## config.mk

```make
export PLATFORM = asap7
export DESIGN_NAME = param_down_timer
export DESIGN_NICKNAME = d
export VERILOG_FILES = /design/src/rtl/param_down_timer_pkg.sv /design/src/rtl/param_down_timer_tick_prescaler.sv /design/src/rtl/param_down_timer.sv
export SDC_FILE = /design/constraint.sdc
export NUM_CORES = 1
export LEC_CHECK = 0
export BUFFER_PORTS_ARGS = -buffer_cell BUFx2_ASAP7_75t_R
export CAP_MARGIN = 20
export CORE_ASPECT_RATIO = 2
export CORE_MARGIN = 1.5
export CORE_UTILIZATION = 35
export CORNER = BC
export DETAILED_ROUTE_END_ITERATION = 7
export GPL_ROUTABILITY_DRIVEN = 0
export GPL_TIMING_DRIVEN = 1
export PLACE_DENSITY = 0.56
export SYNTH_ARGS = -nofsm -noshare
export SYNTH_HDL_FRONTEND = slang
export SYNTH_SLANG_ARGS = --single-unit
```

## constraint.sdc

```tcl
# times in ps, capacitances in fF
create_clock -name clk -period 200 [get_ports clk]
set_input_delay 40 -clock clk [delete_from_list [all_inputs] [get_ports clk]]
set_output_delay 40 -clock clk [all_outputs]
set_load 2 [all_outputs]
```

## src/rtl/param_down_timer_pkg.sv

```systemverilog
// Shared encodings for param_down_timer: run modes and controller states.
package param_down_timer_pkg;

    localparam int unsigned MODE_W = 2;

    typedef enum logic [MODE_W-1:0] {
        MODE_ONE_SHOT = 2'b00,
        MODE_PERIODIC = 2'b01,
        MODE_FREE     = 2'b10
    } mode_e;

    typedef enum logic [1:0] {
        ST_IDLE = 2'b00,
        ST_RUN  = 2'b01,
        ST_DONE = 2'b10
    } state_e;

endpackage : param_down_timer_pkg

```

## src/rtl/param_down_timer_tick_prescaler.sv

```systemverilog
// Divides enabled cycles into one tick every div+1 enabled cycles; cleared by reset or clear.
module tick_prescaler #(
    parameter int unsigned PRESCALE_W = 4
) (
    input  logic                  clk,
    input  logic                  reset,
    input  logic                  clear,
    input  logic                  enable,
    input  logic [PRESCALE_W-1:0] div,
    output logic                  tick
);

    logic [PRESCALE_W-1:0] cnt_q;
    logic [PRESCALE_W-1:0] cnt_d;
    logic                  wrap_c;

    // >= keeps the divider from running away if div shrinks below the current count
    assign wrap_c = (cnt_q >= div);
    assign tick   = enable & wrap_c;

    always_comb begin
        cnt_d = cnt_q;
        if (clear) begin
            cnt_d = '0;
        end else if (enable) begin
            cnt_d = wrap_c ? '0 : cnt_q + PRESCALE_W'(1);
        end
    end

    always_ff @(posedge clk) begin
        if (reset) begin
            cnt_q <= '0;
        end else begin
            cnt_q <= cnt_d;
        end
    end

endmodule : tick_prescaler

```

## src/rtl/param_down_timer.sv

```systemverilog
// Loadable down-timer with one-shot, periodic-reload and free-running wrap modes.
// Optional tick prescaler enabled by defining PARAM_DOWN_TIMER_PRESCALE_EN.
module param_down_timer
    import param_down_timer_pkg::*;
#(
    parameter int unsigned WIDTH = 8
`ifdef PARAM_DOWN_TIMER_PRESCALE_EN
    ,
    parameter int unsigned PRESCALE_W = 4
`endif
) (
    input  logic                  clk,
    input  logic                  reset,
    input  logic                  enable,
    input  logic                  load,
    input  logic [WIDTH-1:0]      start_value,
    input  logic [MODE_W-1:0]     mode,
    input  logic                  clear_done,
    output logic [WIDTH-1:0]      count,
    output logic                  tc_pulse,
    output logic                  done,
    output logic                  busy
`ifdef PARAM_DOWN_TIMER_PRESCALE_EN
    ,
    input  logic [PRESCALE_W-1:0] prescale_div
`endif
);

    state_e           state_q, state_d;
    logic [WIDTH-1:0] count_q, count_d;
    logic [WIDTH-1:0] reload_q, reload_d;
    logic             tc_q, tc_d;
    logic             done_q, done_d;
    logic             busy_q, busy_d;
    logic             tick_c;
    logic             step_c;

`ifdef PARAM_DOWN_TIMER_PRESCALE_EN
    tick_prescaler #(
        .PRESCALE_W (PRESCALE_W)
    ) u_prescaler (
        .clk    (clk),
        .reset  (reset),
        .clear  (load),
        .enable (enable),
        .div    (prescale_div),
        .tick   (tick_c)
    );
`else
    assign tick_c = 1'b1;
`endif

    assign step_c = enable & tick_c;

    // Next-state: load beats step; a completing step beats clear_done.
    always_comb begin
        state_d  = state_q;
        count_d  = count_q;
        reload_d = reload_q;
        tc_d     = 1'b0;
        done_d   = done_q;

        if (clear_done) begin
            done_d = 1'b0;
        end

        if (load) begin
            reload_d = start_value;
            count_d  = start_value;
            if (start_value != '0) begin
                state_d = ST_RUN;
                done_d  = 1'b0;
            end else begin
                state_d = ST_DONE;
                done_d  = 1'b1;
            end
        end else if (step_c && (state_q == ST_RUN)) begin
            if (count_q > WIDTH'(1)) begin
                count_d = count_q - WIDTH'(1);
            end else if (count_q == WIDTH'(1)) begin
                count_d = '0;
                tc_d    = 1'b1;
                if ((mode != MODE_PERIODIC) && (mode != MODE_FREE)) begin
                    state_d = ST_DONE;
                    done_d  = 1'b1;
                end
            end else begin
                // count==0 while running: only reachable in the wrapping modes or after a mode switch
                case (mode)
                    MODE_PERIODIC: count_d = reload_q;
                    MODE_FREE:     count_d = '1;
                    default: begin
                        state_d = ST_DONE;
                        done_d  = 1'b1;
                    end
                endcase
            end
        end

        busy_d = (state_d == ST_RUN);
    end

    always_ff @(posedge clk) begin
        if (reset) begin
            state_q  <= ST_IDLE;
            count_q  <= '0;
            reload_q <= '0;
            tc_q     <= 1'b0;
            done_q   <= 1'b0;
            busy_q   <= 1'b0;
        end else begin
            state_q  <= state_d;
            count_q  <= count_d;
            reload_q <= reload_d;
            tc_q     <= tc_d;
            done_q   <= done_d;
            busy_q   <= busy_d;
        end
    end

    assign count    = count_q;
    assign tc_pulse = tc_q;
    assign done     = done_q;
    assign busy     = busy_q;

endmodule : param_down_timer

```

==> reports/metrics.cfg, run 1 <==
[sta]
hold_viol_final=0
setup_slack_ps=17.56
rsz0062_at_grt=false
drv_slew=0
hold_ws_ps=17.97
tns_ps=0
fin_crit_sh=0.9122
min_period_ps=182.4
slew_headroom=0.8008
fmax_mhz=5481
setup_viol=0
tightest_slew_ps=63.74
fin_skew_ps=2.501

[floorplanning]
initial_utilization=0.3670
die_y_um=13.37
io-pin-count=26
rows=37
die_w_um=8.183
die_area_um2=109.4
core_um2=51.25

[setup_path]
timing.critical_path.buf_inv=2
timing.rr.end=count[1]$_SDFFE_PP0P_
crit_path_frequent_cell=BUFx6f
r2r_start=count[0]$_SDFFE_PP0P_
worstPathCellList=BUFx6f, AND2x2, AO32x1, BUFx6f, AO221x1, AOI21x1
cp.arrival_ps=208
cp-end-kind=flip-flop
crit_path_max_fanout=15
cp_top_family=compound AO/OA/AOI/OAI gates
worst_path_largest_cell_delay_ps=52
reg2reg_depth=6
crit_slowest_cell=DFFHQNx1
crit_required_ps=226
r2r_slack_ps=18
crit_type=flip-flop to flip-flop
startpoint_type=flip-flop

[yosys]
synthTopCellsByCount=INVx1, DFFHQNx1, AOI21x1, OA211x2, OA21x2
ys_types=31
yosys.area.top_type=DFFHQNx1
yosysMostFrequentCell=INVx1
syn_nets=169
synth_ff_type=DFFHQNx1
ys_seq_area_frac=0.3256
synthArstFlopShare=0
synth_top_area_frac=0.3256
ys_warn_count=1
syn_inst=154
yosys-top-cells-area=DFFHQNx1, INVx1, AOI21x1
avgSynthCellArea_um2=0.1221
synth_area_um2=18.81
ys_ff_latch=21

[grt]
grt_pass1_wl_um=668
grt_max_degree=25
grt_overflow_total=0
grt_pass1_vias=1423
grt.total_usage=0.04731

[drt]
route.detailed.drc=0
viasPerCell=5.571
postRouteAntennaNets=0
wirelength_um=424
wire_per_inst_um=1.637
drtPass1Iterations=4
dr.first_iter.drc_count=39
vias=1443

[finish]
area_growth_pct=23.33
insertedDiodeCount=0
n_fill_cell=309
nets=201
layout-drive-gt1-share=0.3946
regArea_um2=6.124
multiInputGateArea_um2=10.21

[power]
ir_drop_mv=6.245
p_leak_nw=13.06
powerDensity_nw_per_um2=19210

[status]
status=completed

[clocking]
cts_max_path_buffers=2
clk_latency_ps=35
postCtsSetupBuffers=0
cts_made_buffers=3
cts_hold_buf=0
post_cts_resized=0
clk_pin_slew_ps=27
htreeDepth=1
numClockSinks=21
cts_tree=done
cts-root-buf=BUFx2

[job]
max_cap_viol_count=0

[worst_hold_path]
hold_start=start_value[1]
holdPathStages=3
holdPathEnd=reload_q[1]$_SDFFE_PP0P_
hp-class=primary input to flip-flop

[place]
pre_cts_slack_ps=17.95
io_buffers=25
dpl.hpwl_um=352

[through the flow]
step	utilization	power, mW	area, um2	instances
final	0.4526	0.4457	23.20	259
after floorplan	-	0.3380	18.81	154
after global placement	0.4469	0.3749	22.91	255
after detailed placement	0.4469	0.3757	22.91	255
after CTS	0.4526	0.4485	23.20	259
after global routing	0.4526	0.4608	23.20	259
[worst max path at each step]
stage / from / end / slack, ps / cells past startpoint
final: count[0]$_SDFFE_PP0P_ / count[1]$_SDFFE_PP0P_ / 18 / 6
after CTS: count[0]$_SDFFE_PP0P_ / count[1]$_SDFFE_PP0P_ / 18 / 6
after detailed placement: load / count[0]$_SDFFE_PP0P_ / 18 / 7
after floorplan: count[6]$_SDFFE_PP0P_ / count[1]$_SDFFE_PP0P_ / 16 / 7
after global routing: count[0]$_SDFFE_PP0P_ / count[1]$_SDFFE_PP0P_ / 13 / 6
after global placement: load / count[0]$_SDFFE_PP0P_ / 18 / 7
[where the power goes]
part / internal [mW] / switching (mW)
sequential: 0.174 / 0.00847
combinational: 0.0952 / 0.0911
clock: 0.0268 / 0.0497
[sequential cells by signal, summed over array words and instances, names as in the netlist]
| signal | flops |
|---|---|
| busy | 1 |
| state_q | 2 |
| count | 8 |
| done | 1 |
| tc_pulse | 1 |
| reload_q | 8 |
[layer usage]
layer  wire (um)  vias up  GRT usage  part of all wire
M6             0        0          0                 0
M7             0        -          0                 0
M4            26       20    0.01312             0.061
M5            19        0    0.02022             0.045
M1             -      598          -                 -
M3           241       53     0.1150              0.57
M2           137      772    0.07731              0.32
[tightest hold or removal path, cell delays in order]
cell	delay [ps]
BUFx2	11
INVx1	8
AOI21x1	7
[kinds of logic (layout without fill, tap and decap cells)]
| group | Yosys count | in the layout | synth area share |
|---|---|---|---|
| and+or+nand+nor | 40 | 40 | 0.2016 |
| AOI/OAI and AO/OA | 50 | 50 | 0.3155 |
| DFF | 21 | 21 | 0.3256 |
| buffers and inverters | 40 | 71 | 0.1318 |
| xor gates and xnor gates | 3 | 3 | 0.02558 |
[layout make-up]
cell class,count,share of cell area
repair buffers,38,0.1351
well taps,74,0.09302
multi-input cells,93,0.4400
inverters,29,0.05531
clock buffers,4,0.01257
flip-flops and latches,21,0.2640
[cell usage in the layout (no fill, tap or decap)]
cell type	synthesis	final
AND2x2	5	5
AND3x1	5	5
AND4x1	3	3
AND5x1	1	1
AO21x1	6	6
AO221x1	2	2
AO32x1	5	5
AOI211x1	4	4
AOI21x1	10	10
AOI221x1	1	1
BUFx2	6	29
BUFx3	1	10
BUFx6f	2	3
DFFHQNx1	21	21
INVx1	28	28
INVx2	1	1
NAND2x1	8	8
NAND3x1	1	1
NOR2x1	3	3
NOR3x1	1	1
OA211x2	10	10
OA21x2	9	9
OA33x2	1	1
OAI21x1	2	2
OR2x2	2	2
OR3x1	8	8
OR4x1	1	1
OR5x1	2	2
XNOR2x2	3	3
No activity file was read; power rests on OpenSTA's default activity.
==> inputs of run 2 (changes only) <==
CORE_MARGIN = default   (was 1.5)
==> reports/metrics.cfg, run 2 (same netlist as run 1, synthesis figures left out) <==
[drt]
wire_per_inst_um=1.563  ; -4.5%
vias=1471  ; +1.9%
viasPerCell=5.636  ; +1.2%
route.detailed.drc=0  ; unchanged
postRouteAntennaNets=0  ; unchanged
wirelength_um=408  ; -3.8%
drtPass1Iterations=4  ; unchanged
dr.first_iter.drc_count=39  ; unchanged

[clocking]
cts_hold_buf=0  ; unchanged
clk_pin_slew_ps=30  ; +4 ps
postCtsSetupBuffers=0  ; unchanged
clk_latency_ps=36  ; about the same
htreeDepth=1  ; unchanged
cts_made_buffers=3  ; unchanged
numClockSinks=21  ; unchanged
cts_tree=done
cts-root-buf=BUFx2
post_cts_resized=0  ; unchanged
cts_max_path_buffers=2  ; unchanged

[setup_path]
crit_path_max_fanout=9  ; -6
r2r_slack_ps=19  ; +2 ps
worst_path_largest_cell_delay_ps=61  ; +9 ps
crit_slowest_cell=DFFHQNx1
worstPathCellList=BUFx3, INVx1, BUFx2
r2r_start=count[0]$_SDFFE_PP0P_
timing.rr.end=count[1]$_SDFFE_PP0P_
crit_required_ps=160  ; -66 ps
cp.arrival_ps=146  ; -62 ps
crit_type=flip-flop to primary output
cp-end-kind=primary output
reg2reg_depth=5  ; -1
startpoint_type=flip-flop

[grt]
grt_pass1_vias=1472  ; +3.4%
grt_overflow_total=0  ; unchanged
grt_max_degree=25  ; unchanged
grt_pass1_wl_um=660  ; -1.2%
grt.total_usage=0.05852  ; +0.01121

[sta]
fmax_mhz=5382  ; -1.8%
drv_slew=0  ; unchanged
hold_viol_final=0  ; unchanged
fin_skew_ps=2.811  ; +0.3101 ps
min_period_ps=185.8  ; +3.354 ps
tns_ps=0  ; unchanged
slew_headroom=0.7958  ; -0.005025
rsz0062_at_grt=false
tightest_slew_ps=65.35  ; +1.608 ps
setup_viol=0  ; unchanged
fin_crit_sh=0.9290  ; +0.01677

[power]
ir_drop_mv=7.999  ; +28%
p_leak_nw=13.36  ; +2.3%
powerDensity_nw_per_um2=21720  ; +13%

[place]
io_buffers=25  ; unchanged
dpl.hpwl_um=325  ; -7.7%
place_inst=257  ; +0.78%

[finish]
layout_common_cells=INVx1, BUFx2, DFFHQNx1
layout-drive-gt1-share=0.3946  ; unchanged
nets=201  ; unchanged
stdcell_count=261  ; +0.77%
insertedDiodeCount=0  ; unchanged
n_fill_cell=307  ; -0.65%
area_growth_pct=25.27

[worst_hold_path]
hold_start=start_value[1]
holdPathStages=3  ; unchanged
hp-class=primary input to flip-flop
holdPathEnd=reload_q[1]$_SDFFE_PP0P_

[status]
status=completed

[floorplanning]
rows=38  ; +2.7%
core_um2=52.63  ; +2.7%
die_w_um=7.183  ; -12%
io-pin-count=26  ; unchanged
die_y_um=12.37  ; -7.5%
die_area_um2=88.83  ; -19%
initial_utilization=0.3573  ; -0.009657

[job]
max_cap_viol_count=0  ; unchanged

## run 2: cell types whose count changed in the layout (fill, tap and decap cells not counted)
cell and delta:
BUFx3 +1, BUFx6f -1, BUFx2 -1, BUFx24 +1
## run 2: through the flow
stage	hold WS (ps)	instance area (um2)	total power [mW]	util	worst slack, ps
floorplan	43.01	18.81	0.3380	-	16.46
global placement	45.45	22.91	0.3741	0.4352	20.70
detailed placement	45.46	22.91	0.3743	0.4352	20.11
CTS	16.01	23.56	0.5132	0.4476	14.32
global route	15.26	23.56	0.5263	0.4476	9.286
finish	16.94	23.56	0.5119	0.4476	14.21
## run 2: report_power, final
| part | switching (mW) | internal (mW) | total [mW] |
|---|---|---|---|
| Combinational | 0.0907 | 0.0945 | 0.185 |
| Sequential | 0.00897 | 0.174 | 0.183 |
| Clock | 0.0561 | 0.0871 | 0.143 |
## run 2: final cells by class
type / instances / area, um2 / share of cell area
multi-input combinational: 93 / 10.21 / 0.4332
sequential: 21 / 6.124 / 0.2599
timing repair buffer: 38 / 3.076 / 0.1306
tap: 76 / 2.216 / 0.09406
inverter: 29 / 1.283 / 0.05446
clock buffer: 4 / 0.6561 / 0.02785
## run 2: worst max path at each step
stage	endpoint	cells after the start	slack, ps	from
finish	count[0]	3	14	count[0]$_SDFFE_PP0P_
global route	count[0]	3	9	count[0]$_SDFFE_PP0P_
CTS	count[0]	3	14	count[0]$_SDFFE_PP0P_
detailed placement	count[6]$_SDFFE_PP0P_	6	20	count[0]$_SDFFE_PP0P_
global placement	count[6]$_SDFFE_PP0P_	6	21	count[0]$_SDFFE_PP0P_
floorplan	count[1]$_SDFFE_PP0P_	7	16	count[6]$_SDFFE_PP0P_
## run 2: layer usage
layer  track usage  vias up  routed length (um)
M7               0        -                   0
M6               0        0                   0
M5         0.01848        0                  11
M4         0.01810       10                  32
M3          0.1263       79                 215
M2          0.1197      784                 149
M1               -      598                   -
## run 2: worst max-delay path: cells and delay by family (launching register included)
family                 cells  cell delay (ps)
buffers and inverters      3               48
DFF                        1               61
==> inputs of run 3 (changes only) <==
MAX_ROUTING_LAYER = M5   (was default)
==> reports/metrics.cfg, run 3 (same netlist as run 1, synthesis figures left out) <==
[sta]
hold_ws_ps=15.71  ; -1.223 ps
tns_ps=0  ; unchanged
slew_headroom=0.8021  ; +0.006274
fin_skew_ps=2.948  ; +0.1367 ps
setup_viol=0  ; unchanged
rsz0062_at_grt=false
hold_viol_final=0  ; unchanged
min_period_ps=186.0  ; +0.1928 ps
drv_slew=0  ; unchanged
fmax_mhz=5377  ; -0.10%
tightest_slew_ps=63.34  ; -2.008 ps
fin_crit_sh=0.9299  ; +0.0009640

[power]
power_uw=513.6  ; +0.34%
ir_drop_mv=7.899  ; -1.2%
p_leak_nw=13.36  ; unchanged
powerDensity_nw_per_um2=21800  ; +0.34%

[clocking]
numClockSinks=21  ; unchanged
cts_tree=done
cts_hold_buf=0  ; unchanged
htreeDepth=1  ; unchanged
cts_made_buffers=3  ; unchanged
clk_latency_ps=37  ; about the same
clk_pin_slew_ps=31  ; about the same
post_cts_resized=0  ; unchanged
postCtsSetupBuffers=0  ; unchanged
cts-root-buf=BUFx2
cts_max_path_buffers=2  ; unchanged

[floorplanning]
core_um2=52.63  ; unchanged
die_area_um2=88.83  ; unchanged
die_w_um=7.183  ; unchanged
rows=38  ; unchanged
initial_utilization=0.3573  ; unchanged
io-pin-count=26  ; unchanged
die_y_um=12.37  ; unchanged

[drt]
route.detailed.drc=0  ; unchanged
dr.first_iter.drc_count=44  ; +13%
drtPass1Iterations=2  ; -2
vias=1421  ; -3.4%
postRouteAntennaNets=0  ; unchanged
wl_m3_um=210  ; -2.3%
wl_m2_um=161  ; +8.1%
viasPerCell=5.444  ; -3.4%
wirelength_um=406  ; -0.49%
wl_m4_um=23  ; -28%
wire_per_inst_um=1.556  ; -0.49%

[setup_path]
worstPathCellList=BUFx3, INVx1, BUFx2
crit_type=flip-flop to primary output
crit_required_ps=160  ; about the same
crit_slowest_cell=DFFHQNx1
timing.critical_path.buf_inv=3  ; unchanged
crit_path_max_fanout=9  ; unchanged
startpoint_type=flip-flop
cp.arrival_ps=146  ; about the same
worst_path_largest_cell_delay_ps=60  ; about the same
cp-end-kind=primary output
cp_top_family=flip-flops

[finish]
stdcell_count=261  ; unchanged
regArea_um2=6.124  ; unchanged
layout_common_cells=INVx1, BUFx2, DFFHQNx1
n_fill_cell=298  ; -2.9%
insertedDiodeCount=0  ; unchanged
area_growth_pct=25.27  ; unchanged
layout-drive-gt1-share=0.3946  ; unchanged
multiInputGateArea_um2=10.21  ; unchanged
nets=201  ; unchanged

[grt]
grt_pass1_wl_um=644  ; -2.4%
grt.total_usage=0.07545  ; +0.01693
grt_overflow_total=0  ; unchanged
grt_max_degree=25  ; unchanged
grt_pass1_vias=1424  ; -3.3%

[place]
place_inst=257  ; unchanged
io_buffers=25  ; unchanged
dpl.hpwl_um=321.7  ; -1.0%

[job]
max_cap_viol_count=0  ; unchanged

[status]
status=completed

[worst_hold_path]
hp-class=primary input to flip-flop

## run 3: where the power goes
part	total (mW)	internal [mW]	switching [mW]
logic	0.185	0.0945	0.0901
registers	0.183	0.174	0.00895
clock network	0.146	0.0872	0.0584
total	0.514	0.356	0.157
## run 3: worst paths after layout
path	startpoint	end	slack (ps)	cells after the start
worst max-delay path	count[0]$_SDFFE_PP0P_	count[0]	14	3
worst min-delay path	start_value[1]	reload_q[1]$_SDFFE_PP0P_	16	3
worst max register to register	count[0]$_SDFFE_PP0P_	count[1]$_SDFFE_PP0P_	21	5
worst min register to register	reload_q[1]$_SDFFE_PP0P_	reload_q[1]$_SDFFE_PP0P_	47	2
## run 3: cell type report
| type | instances | area share |
|---|---|---|
| Clock buffer | 4 | 0.02785 |
| Timing Repair Buffer | 38 | 0.1306 |
| Tap cell | 76 | 0.09406 |
| Inverter | 29 | 0.05446 |
| Sequential cell | 21 | 0.2599 |
| Multi-Input combinational cell | 93 | 0.4332 |
## run 3: per-stage QoR
| stage | util | cell area (um2) | setup slack (ps) |
|---|---|---|---|
| global route | 0.4476 | 23.56 | 8.862 |
| detailed placement | 0.4352 | 22.91 | 20.21 |
| global placement | 0.4352 | 22.91 | 20.64 |
| floorplan | - | 18.81 | 16.46 |
| CTS | 0.4476 | 23.56 | 14.13 |
| finish | 0.4476 | 23.56 | 14.01 |
## run 3: per-layer routing
metal | track usage | vias to the layer above | share of wire
M7 | - | - | 0
M3 | 0.1243 | 55 | 0.52
M4 | 0.01286 | 12 | 0.057
M6 | - | 0 | 0
M5 | 0.01940 | 0 | 0.027
M2 | 0.1233 | 756 | 0.40
M1 | - | 598 | -
## run 3: tightest hold or removal path, cell delays in order
cell,delay [ps]
BUFx2,11
INVx1,9
AOI21x1,7
